==> config.mk <==
export PLATFORM = asap7
export DESIGN_NAME = conv_sequencer
export DESIGN_NICKNAME = d
export VERILOG_FILES = /design/src/rtl/conv_sequencer.sv
export SDC_FILE = /design/constraint.sdc
export NUM_CORES = 1
export LEC_CHECK = 0
export BUFFER_PORTS_ARGS = -buffer_cell BUFx4_ASAP7_75t_R
export CORE_ASPECT_RATIO = 0.8
export CORE_MARGIN = 0.75
export CORE_UTILIZATION = 59
export CORNER = BC
export CTS_CLUSTER_DIAMETER = 50
export DETAILED_ROUTE_END_ITERATION = 7
export HOLD_SLACK_MARGIN = 8.0
export MAX_ROUTING_LAYER = M5
export PLACE_DENSITY = 0.87
export SYNTH_ARGS = -nofsm -noshare
export SYNTH_HDL_FRONTEND = slang
export SYNTH_SLANG_ARGS = --single-unit
export TNS_END_PERCENT = 5
==> constraint.sdc <==
# times in ps, capacitances in fF
create_clock -name clk -period 520 [get_ports clk]
set_input_delay 52 -clock clk [delete_from_list [all_inputs] [get_ports clk]]
set_output_delay 52 -clock clk [all_outputs]
set_load 1 [all_outputs]
==> src/rtl/conv_sequencer.sv <==
// conv_sequencer: sequences a full 1-D linear convolution z[k] = sum x[i]*y[k-i]
// for runtime sizes Nx, Ny. Generates X/Y read addresses, accumulates products
// through a read pipeline of MEM_LAT cycles and writes each z[k] to Z memory.
//
// Ports:
//   clk, rst_n            clock, asynchronous active-low reset
//   start_i               level start request, accepted only when idle
//   size_x_i, size_y_i    Nx, Ny, sampled when start_i is accepted
//   x_addr_o, y_addr_o    X/Y read addresses, qualified by x_rd_o
//   x_rd_o                read strobe for both X and Y memories
//   x_data_i, y_data_i    read data, valid MEM_LAT cycles after the strobe
//   z_addr_o, z_data_o    result index k and value
//   z_write_o             one-cycle Z write strobe
//   busy_o, done_o        run in progress / run finished
//   err_o                 zero size requested, sticky until the next accepted start
module conv_sequencer #(
    parameter int unsigned ADDR_W  = 5,
    parameter int unsigned DATA_W  = 8,
    parameter int unsigned ACC_W   = 2 * DATA_W + ADDR_W,
    parameter int unsigned MEM_LAT = 1
) (
    input  logic              clk,
    input  logic              rst_n,
    input  logic              start_i,
    input  logic [ADDR_W-1:0] size_x_i,
    input  logic [ADDR_W-1:0] size_y_i,
    output logic [ADDR_W-1:0] x_addr_o,
    output logic [ADDR_W-1:0] y_addr_o,
    output logic              x_rd_o,
    input  logic [DATA_W-1:0] x_data_i,
    input  logic [DATA_W-1:0] y_data_i,
    output logic [ADDR_W:0]   z_addr_o,
    output logic [ACC_W-1:0]  z_data_o,
    output logic              z_write_o,
    output logic              busy_o,
    output logic              done_o,
    output logic              err_o
);

    localparam int unsigned KW = ADDR_W + 1;

    typedef enum logic [2:0] {
        StIdle,
        StLoad,
        StIssue,
        StDrain,
        StWrite,
        StDone
    } state_e;

    state_e              state_q, state_d;
    logic [ADDR_W-1:0]   nx_q, nx_d;
    logic [ADDR_W-1:0]   ny_q, ny_d;
    logic [KW-1:0]       nz_q, nz_d;
    logic [KW-1:0]       k_q, k_d;
    logic [ADDR_W-1:0]   i_q, i_d;
    logic [2:0]          dcnt_q, dcnt_d;
    logic [MEM_LAT-1:0]  vld_q, vld_d;
    logic [ACC_W-1:0]    acc_q, acc_d;
    logic                err_q, err_d;

    logic [KW-1:0]       nx_w, ny_w, hi_k, k_inc;
    logic [2*DATA_W-1:0] prod;

    assign nx_w  = {1'b0, nx_q};
    assign ny_w  = {1'b0, ny_q};
    assign k_inc = k_q + KW'(1);
    // Last x index contributing to window k.
    assign hi_k  = (k_q < nx_w) ? k_q : nx_w - KW'(1);
    assign prod  = (2 * DATA_W)'(x_data_i) * (2 * DATA_W)'(y_data_i);

    always_ff @(posedge clk or negedge rst_n) begin
        if (!rst_n) begin
            state_q <= StIdle;
            nx_q    <= '0;
            ny_q    <= '0;
            nz_q    <= '0;
            k_q     <= '0;
            i_q     <= '0;
            dcnt_q  <= '0;
            vld_q   <= '0;
            acc_q   <= '0;
            err_q   <= 1'b0;
        end else begin
            state_q <= state_d;
            nx_q    <= nx_d;
            ny_q    <= ny_d;
            nz_q    <= nz_d;
            k_q     <= k_d;
            i_q     <= i_d;
            dcnt_q  <= dcnt_d;
            vld_q   <= vld_d;
            acc_q   <= acc_d;
            err_q   <= err_d;
        end
    end

    // Valid pipeline mirrors the memory read latency; the oldest stage marks
    // the cycle in which x_data_i/y_data_i belong to an issued read.
    always_comb begin
        vld_d    = '0;
        vld_d[0] = x_rd_o;
        for (int unsigned j = 1; j < MEM_LAT; j++) begin
            vld_d[j] = vld_q[j-1];
        end
    end

    always_comb begin
        state_d = state_q;
        nx_d    = nx_q;
        ny_d    = ny_q;
        nz_d    = nz_q;
        k_d     = k_q;
        i_d     = i_q;
        dcnt_d  = dcnt_q;
        acc_d   = acc_q;
        err_d   = err_q;

        if (vld_q[MEM_LAT-1]) begin
            acc_d = acc_q + ACC_W'(prod);
        end

        unique case (state_q)
            StIdle: begin
                if (start_i) begin
                    state_d = StLoad;
                    nx_d    = size_x_i;
                    ny_d    = size_y_i;
                    k_d     = '0;
                    err_d   = 1'b0;
                end
            end
            StLoad: begin
                if (nx_q == '0 || ny_q == '0) begin
                    state_d = StDone;
                    err_d   = 1'b1;
                end else begin
                    nz_d    = nx_w + ny_w - KW'(1);
                    i_d     = '0;
                    acc_d   = '0;
                    state_d = StIssue;
                end
            end
            StIssue: begin
                if ({1'b0, i_q} == hi_k) begin
                    state_d = StDrain;
                    dcnt_d  = '0;
                end else begin
                    i_d = i_q + ADDR_W'(1);
                end
            end
            StDrain: begin
                if (dcnt_q == 3'(MEM_LAT - 1)) begin
                    state_d = StWrite;
                end else begin
                    dcnt_d = dcnt_q + 3'd1;
                end
            end
            StWrite: begin
                if (k_q == nz_q - KW'(1)) begin
                    state_d = StDone;
                end else begin
                    k_d     = k_inc;
                    // First x index of the next window: max(0, k+1-Ny+1).
                    i_d     = ADDR_W'((k_inc >= ny_w) ? k_inc - ny_w + KW'(1) : KW'(0));
                    acc_d   = '0;
                    state_d = StIssue;
                end
            end
            StDone: begin
                if (!start_i) begin
                    state_d = StIdle;
                end
            end
            default: state_d = StIdle;
        endcase
    end

    always_comb begin
        x_rd_o    = (state_q == StIssue);
        x_addr_o  = x_rd_o ? i_q : '0;
        y_addr_o  = x_rd_o ? ADDR_W'(k_q - {1'b0, i_q}) : '0;
        z_write_o = (state_q == StWrite);
        z_addr_o  = z_write_o ? k_q : '0;
        z_data_o  = z_write_o ? acc_q : '0;
        busy_o    = (state_q == StLoad) || (state_q == StIssue) ||
                    (state_q == StDrain) || (state_q == StWrite);
        done_o    = (state_q == StDone);
        err_o     = err_q;
    end

endmodule
==> results.tsv, run 1 <==
metric	value	unit
RSZ-0062 raised after global routing	false	
M3 wire len	906	um
max_cap viols	0	
vias in the first global route	6665	
Logic pwr share	78.4	%
CP Data Arrival Time	498	ps
Root Buffer	BUFx4	
initial DRC count	177	
post-synthesis cell area	101	um^2
DR WL M4	216	um
Synth Area per Inst	0.123	um^2
row count	43	
Sw Share	44.6	%
initial cell density of the core	59.7	%
core box area	170	um^2
die footprint	214	um^2
die width	16.2	um
final period utilization	89.4	%
synthesis-to-layout area growth	8.87	%
YS warnings	1	
via density per instance	7.13	
routed length on M2	744	um
Worst setup endpoint	acc_q[20]	
worst rel slew slack	49.7	%
slowest stage delay, CP	57	ps
Lkg Pwr	72.2	nW
Slew @ Worst Pin	161	ps
clock skew	3.68	ps
routed len/inst	1.90	um
worst vdd ir	7400	uV
setup bufs post-CTS	0	
setup TNS	0	ps
cell taking the most area after synthesis	DFFASRHQNx1	
synth cell count leaders	106 x INVx1, 103 x AND2x2, 61 x NAND2x1, 61 x XNOR2x2, 56 x DFFASRHQNx1	
DRC	0	
critical path endpoint category	flop	
fill cell count	904	
Mapped Cells	824	
number of CTS-inserted buffers	5	
largest family of logic cells by synthesized area	simple AND/OR/NAND/NOR gates	
Post-CTS Resized	0	
Layout Cells excl Fill	996	
Netlist cell types	42	
critical path class	flop to flop	
IO buf count	70	
Final Hold Vio Count	0	
Critical Path RT	553	ps
Routed Antenna Nets	0	
CTS H-tree lvls	2	
Startpoint Class	flop	
P per Cell Area	18100	nW/um^2
Reg-to-Reg End	acc_q[20]	
post-synthesis xor/xnor area fraction	13.4	%
Seq pwr share	17.2	%
Max Fclk	2150	MHz
top cells by area, synth	DFFASRHQNx1 21%, FAx1 11%, XNOR2x2 9.6%, AND2x2 8.9%, NAND2x1 5.3%	
# nets final	992	
Total GRT Usage	14.4	%
DPL Wire Length	1.50	mm
GP Congestion	0.669	
minimum clock period	465	ps
flops & latches, synth	56	
share of the synthesized area in the top cell type	20.9	%
worst-path fanout max	3	
crit path from	acc_q[5]	
global-route wire length before repair	3.17	mm
Int Power	0.00111	W
Seq/Total Area, Yosys	20.9	%
worst-path cell chain	FAx1 -> FAx1 -> XNOR2x2 -> FAx1 -> INVx1 -> OR3x1 -> AO32x1 -> AO21x1 -> AO31x2 -> AO21x1 -> AO21x1 -> AO21x1 -> XOR2x2 -> AND2x2	
CTS tree	built	
most common cell in the netlist	INVx1	
net switching power	0.000890	W
Final setup viols	0	
Pre-Repair DR Iteration Count	4	
Post-synth ARST share	100	%
Hold Crit Class	input port to async pin	
height of the die	13.2	um
outcome	complete, no violations	
fraction of the mapped netlist area in simple logic gates	26.3	%
Antenna Cells	0	
Clock Pin Slew Worst Setup and Hold Paths	23	ps
Slowest-stage cell, CP	FAx1	
ys flop type	DFFASRHQNx1	
Top Ports	71	
final global-route overflow total	0	
clk buf depth	2	
share of cells above drive strength 1	39.2	%
Vias	7106	
DP Cell Count	988	
largest net degree at the start of global routing	57	
worst hold slack	17.3	ps
Clk pwr share	4.4	%
Pins Over Slew Limit	0	
R2R Setup Slk	55	ps
compound-cell area share of the yosys netlist	17.1	%
Critical R2R Launch	acc_q[5]	
CP most frequent cell	AO21x1	
share of synthesized cell area in full adder, half adder and majority cells	12.9	%
Clock Latency Late Sink	45	ps
drt total wl	1.89	mm
quantity of hold-fixing buffers added after cts	0	
worst reg2reg path depth	14	
# clock sinks	56	
==> sequential cells by signal, summed over array words and instances, names as in the netlist <==
register	cells
acc_q	21
dcnt_q	3
err_o	1
i_q	5
k_q	6
nx_q	5
ny_q	5
nz_q	6
state_q	3
vld_q	1
==> worst min-delay path by stage <==
stage	cells past startpoint	slack [ps]	to	from
final	1	17	dcnt_q[2]	rst_n
after global routing	2	20	nx_q[3]	size_x_i[3]
after CTS	2	22	nx_q[3]	size_x_i[3]
after detailed placement	1	39	err_o	err_o
after global placement	1	39	err_o	err_o
after floorplan	0	35	acc_q[0]	rst_n
==> per-stage QoR <==
stage | util, % | total power [W] | area (um^2) | setup WS [ps]
CTS | 65.0 | 0.00200 | 110 | 55.8
finish | 65.0 | 0.00200 | 110 | 55.1
global placement | 64.5 | 0.00189 | 110 | 18.7
global route | 65.0 | 0.00207 | 110 | 40.2
floorplan | - | 0.00178 | 104 | 38.7
detailed placement | 64.5 | 0.00191 | 110 | 15.7
==> cells by family (layout without fill, tap and decap cells) <==
group / after synthesis / count (layout)
AND/OR/NAND/NOR: 299 / 299
buffers and inverters: 164 / 195
AO/OA/AOI/OAI: 149 / 149
XOR/XNOR: 85 / 85
adder cells (fa/ha/maj): 70 / 70
flip-flops: 56 / 56
other: 1 / 56
==> power groups by stage <==
stage | Clock (W) | Sequential, W | Combinational [W]
4_1_cts | 0.0000887 | 0.000342 | 0.00156
3_3_place_gp | 0 | 0.000345 | 0.00154
3_5_place_dp | 0 | 0.000346 | 0.00156
2_1_floorplan | 0 | 0.000266 | 0.00152
6_report | 0.0000878 | 0.000343 | 0.00156
5_1_grt | 0.0000924 | 0.000350 | 0.00163
==> layer usage <==
layer  up-vias  track usage, %  share of wire (%)
M1        2645               -                  -
M2        3958            28.8                 39
M3         465            21.8                 48
M4          38            2.22                 11
M5           0            1.24                1.2
M6           0               -                  0
M7           -               -                  0
==> worst max-delay path: cells and delay by family, from the launching register on <==
kind,cells,cell delay [ps]
AO/OA/AOI/OAI,6,121
XOR/XNOR,2,59
adder cells (fa/ha/maj),3,158
buffers and inverters,1,15
flip-flops,1,53
AND/OR/NAND/NOR,2,44
==> layout by cell type (no fill, tap or decap), types with 2 or more instances in the layout <==
cell         count
OR3x1           25
MAJx2           16
OA211x2         20
NAND2x1         61
OA21x2          14
AOI21x1         15
OAI21x1         11
OR4x1            8
AND4x1           8
DFFASRHQNx1     56
AO211x2         10
BUFx4           75
OR2x2           12
BUFx2            2
TIEHIx1         56
AO21x1          55
XNOR2x2         61
INVx2            4
BUFx3            5
AND2x2         103
OA22x2           4
XOR2x2          24
NAND3x1          2
AO22x1           5
NOR2x1          38
INVx1          106
FAx1            54
AO32x1           8
AND3x1          39
AO221x1          2
==> cell type report <==
type | count | area (um^2) | share of cell area (%)
timing repair buffer | 75 | 7.58 | 6.86
clock buffer | 8 | 0.831 | 0.752
sequential | 56 | 21.2 | 19.2
tie | 56 | 2.45 | 2.22
inverter | 112 | 5.06 | 4.58
tap | 86 | 2.51 | 2.27
multi-input combinational | 603 | 70.8 | 64.1
Power figures use the tool's default switching activity.
==> inputs of run 2 (changes only) <==
- CORE_UTILIZATION: 59 -> 45
- PLACE_DENSITY: 0.87 -> 0.71
==> results.tsv, run 2 (synthesis results as in run 1) <==
metric	value	unit
Lkg Pwr	72.2	nW
Critical Path RT	552	ps
Root Buffer	BUFx4	
Top Ports	71	
clock skew	4.36	ps
max_cap viols	0	
largest registers	acc_q: 21 flops, k_q: 6 flops, nz_q: 6 flops	
commonest non-fill, non-tap cells in the layout	106 x INVx1, 103 x AND2x2, 75 x BUFx4, 61 x XNOR2x2, 61 x NAND2x1	
routed len/inst	1.89	um
Post-CTS Resized	0	
global-route wire length before repair	3.13	mm
Clock Latency Late Sink	46	ps
minimum clock period	462	ps
Vias	6950	
initial DRC count	115	
DP Cell Count	998	
CTS tree	built	
DPL Wire Length	1.53	mm
core box area	221	um^2
Routed Antenna Nets	0	
CTS H-tree lvls	2	
Slew @ Worst Pin	166	ps
Startpoint Class	flop	
initial cell density of the core	45.8	%
synthesis-to-layout area growth	9.14	%
drt total wl	1.90	mm
Pins Over Slew Limit	0	
setup TNS	0	ps
row count	49	
IO buf count	70	
# clock sinks	56	
Clock Pin Slew Worst Setup and Hold Paths	23	ps
outcome	complete, no violations	
commonest non-fill, non-tap cell in the layout	INVx1	
number of CTS-inserted buffers	5	
worst-path fanout max	3	
max reg flops	21	
CP Data Arrival Time	494	ps
critical path endpoint category	flop	
Antenna Cells	0	
Pre-Repair DR Iteration Count	4	
P per Cell Area	18000	nW/um^2
die width	18.3	um
Max Fclk	2170	MHz
final period utilization	88.8	%
largest net degree at the start of global routing	57	
via density per instance	6.91	
height of the die	14.9	um
Layout Cells excl Fill	1006	
setup bufs post-CTS	0	
vias in the first global route	6418	
Most flops, register	acc_q	
Hold Crit Class	input port to async pin	
GP Congestion	0.633	
die footprint	273	um^2
Final Hold Vio Count	0	
worst rel slew slack	48.0	%
critical path class	flop to flop	
Final setup viols	0	
quantity of hold-fixing buffers added after cts	0	
DRC	0	
worst vdd ir	6790	uV
# nets final	990	
RSZ-0062 raised after global routing	false	
clk buf depth	2	
Total GRT Usage	11.2	%
final global-route overflow total	0	
share of cells above drive strength 1	39.1	%
==> run 2: per-layer routing <==
layer | track usage, % | part of all wire [%] | routed length (um)
M7 | - | 0 | 0
M6 | - | 0 | 0
M5 | 1.10 | 1.3 | 25
M4 | 1.38 | 7.8 | 148
M3 | 16.2 | 46 | 868
M2 | 23.2 | 45 | 857
==> run 2: where the power goes <==
group          leakage (nW)  switching, W  internal, W  total [W]
Combinational          65.3      0.000704     0.000847    0.00155
Sequential             6.10      0.000128     0.000216   0.000344
Clock                 0.734     0.0000522    0.0000416  0.0000938
==> run 2: per-stage QoR <==
| step | setup slack (ps) | power, W | utilization [%] | area [um^2] | hold WS, ps |
|---|---|---|---|---|---|
| finish | 58.2 | 0.00199 | 50.0 | 111 | 16.2 |
| global route | 44.8 | 0.00207 | 50.0 | 111 | 17.7 |
| CTS | 59.9 | 0.00199 | 50.0 | 111 | 21.1 |
| detailed placement | 16.6 | 0.00190 | 49.6 | 110 | 38.7 |
| global placement | 19.6 | 0.00189 | 49.6 | 110 | 39.0 |
| floorplan | 38.7 | 0.00178 | - | 104 | 35.1 |
==> run 2: worst paths after layout <==
| check | startpoint | endpoint | slack, ps | cells past startpoint |
|---|---|---|---|---|
| setup / recovery | acc_q[5] | acc_q[20] | 58 | 14 |
| hold reg to reg | err_o | err_o | 39 | 1 |
| setup reg to reg | acc_q[5] | acc_q[20] | 58 | 14 |
| max in group asynchronous | rst_n | k_q[5] | 461 | 1 |
| hold / removal | rst_n | i_q[3] | 16 | 1 |
| min in group clk | size_x_i[1] | nx_q[1] | 21 | 2 |
==> run 2: cell type report <==
type                            instances  area, um^2
Clock buffer                            7       0.860
Clock inverter                          1      0.0729
Fill cell                            1187         111
Inverter                              112        5.06
Multi-Input combinational cell        603        70.8
Sequential cell                        56        21.2
Tap cell                               98        2.86
Tie cell                               56        2.45
Timing Repair Buffer                   73        7.41
==> run 2: critical path, stage by stage, from the launching register on <==
cell,delay (ps)
DFFASRHQNx1,53
FAx1,47
FAx1,55
XNOR2x2,35
FAx1,54
INVx1,15
OR3x1,30
AO32x1,29
AO21x1,20
AO31x2,18
AO21x1,18
AO21x1,17
AO21x1,18
XOR2x2,25
AND2x2,14
==> inputs of run 3 (changes only) <==
- CTS_CLUSTER_SIZE: unset -> 8
- MAX_ROUTING_LAYER: M5 -> unset
==> results.tsv, run 3 (synthesis results as in run 1) <==
metric	value	unit
outcome	complete, no violations	
Total GRT Usage	8.65	%
DPL Wire Length	1.53	mm
final global-route overflow total	0	
# clock sinks	56	
GP Congestion	0.577	
critical path class	input port to flop	
initial DRC count	157	
worst-path cell chain	BUFx4 -> AND2x2 -> FAx1 -> INVx1 -> FAx1 -> INVx1 -> FAx1 -> INVx1 -> FAx1 -> OR3x1 -> AO21x1 -> AO31x2 -> AO21x1 -> AO21x1 -> AO21x1 -> XOR2x2 -> AND2x2	
net switching power	0.000883	W
setup bufs post-CTS	0	
Post-DP Area	110	um^2
Routed Antenna Nets	0	
Crit path max-delay family	adder cells	
setup TNS	0	ps
Logic pwr share	78.2	%
Pins Over Slew Limit	0	
Final setup viols	0	
Max Fclk	2180	MHz
drt total wl	1.89	mm
global-route wire length before repair	3.14	mm
Post-CTS Resized	0	
minimum clock period	459	ps
RSZ-0062 raised after global routing	false	
Pre-Repair DR Iteration Count	3	
critical path endpoint category	flop	
clock skew	3.93	ps
largest registers	acc_q: 21 flops, k_q: 6 flops, nz_q: 6 flops	
vias in the first global route	6436	
final period utilization	88.3	%
CP Data Arrival Time	491	ps
height of the die	14.9	um
P per Cell Area	17900	nW/um^2
synthesis-to-layout area growth	9.04	%
worst rel slew slack	47.8	%
commonest non-fill, non-tap cells in the layout	106 x INVx1, 103 x AND2x2, 75 x BUFx4, 61 x XNOR2x2, 61 x NAND2x1	
Critical Path RT	552	ps
Slowest-stage cell, CP	FAx1	
number of CTS-inserted buffers	5	
Slew @ Worst Pin	167	ps
die width	18.3	um
Root Buffer	BUFx4	
Vias	6905	
Final Hold Vio Count	0	
CTS tree	built	
DRC	0	
Clk pwr share	4.4	%
Sw Share	44.5	%
cell depth of the worst setup path	17	
worst-path fanout max	9	
row count	49	
core box area	221	um^2
Int Power	0.00110	W
max reg flops	21	
Lkg Pwr	72.0	nW
Seq pwr share	17.4	%
share of cells above drive strength 1	39.1	%
Clock Pin Slew Worst Setup and Hold Paths	22	ps
Antenna Cells	0	
routed len/inst	1.88	um
Top Ports	71	
worst reg2reg path depth	15	
via density per instance	6.86	
clk buf depth	2	
largest net degree at the start of global routing	57	
Startpoint Class	input port	
Clock Latency Late Sink	45	ps
Most flops, register	acc_q	
quantity of hold-fixing buffers added after cts	0	
slowest stage delay, CP	85	ps
worst vdd ir	6530	uV
die footprint	273	um^2
CP bufs+invs	4	
fin area	111	um^2
IO buf count	70	
commonest non-fill, non-tap cell in the layout	INVx1	
max_cap viols	0	
CTS H-tree lvls	2	
# nets final	990	
initial cell density of the core	45.8	%
Hold Crit Class	input port to async pin	
run 3: metrics by stage:
stage / cells / utilization, % / setup WS [ps] / hold slack (ps) / total power (W)
after floorplan: 879 / - / 38.7 / 35.1 / 0.00178
after global placement: 998 / 49.6 / 19.3 / 39.0 / 0.00189
after detailed placement: 998 / 49.6 / 16.0 / 38.6 / 0.00190
after CTS: 1006 / 49.9 / 60.8 / 21.2 / 0.00199
after global routing: 1006 / 49.9 / 43.4 / 18.9 / 0.00207
final: 1006 / 49.9 / 60.9 / 13.5 / 0.00198
run 3: worst register-to-register path, stage by stage (launching register included):
cell and delay, ps:
DFFASRHQNx1 53, FAx1 55, FAx1 77, XOR2x2 35
NAND2x1 9, FAx1 29, INVx1 10, OR3x1 20
AO32x1 28, AO21x1 20, AO31x2 18, AO21x1 18
AO21x1 17, AO21x1 18, XOR2x2 25, AND2x2 14
run 3: area by class of cell:
type	count	area, um^2
Multi-Input combinational cell	603	70.8
Timing Repair Buffer	73	7.41
Clock buffer	8	0.831
Fill cell	1248	111
Tie cell	56	2.45
Sequential cell	56	21.2
Tap cell	98	2.86
Inverter	112	5.06
run 3: power groups by stage:
stage	sequential (W)	clock, W	combinational (W)
after global placement	0.000347	0	0.00155
after floorplan	0.000266	0	0.00152
after global routing	0.000351	0.0000933	0.00163
final	0.000344	0.0000876	0.00155
after detailed placement	0.000348	0	0.00155
after CTS	0.000343	0.0000889	0.00156
run 3: routing by layer:
layer / routed length, um / part of all wire [%] / global-route usage (%)
M7: 0 / 0 / 0
M6: 0 / 0 / 0
M5: 28 / 1.5 / 1.14
M4: 150 / 7.9 / 1.80
M3: 860 / 45 / 16.0
M2: 854 / 45 / 23.3
run 3: path summary, 6_finish.rpt:
path / from / to / slack (ps)
min in group clk: size_y_i[2] / ny_q[2] / 22
max reg2reg: acc_q[3] / acc_q[20] / 62
min reg2reg: err_o / err_o / 40
max in group asynchronous: rst_n / nz_q[2] / 453
min: rst_n / i_q[4] / 13
max: y_data_i[3] / acc_q[20] / 61
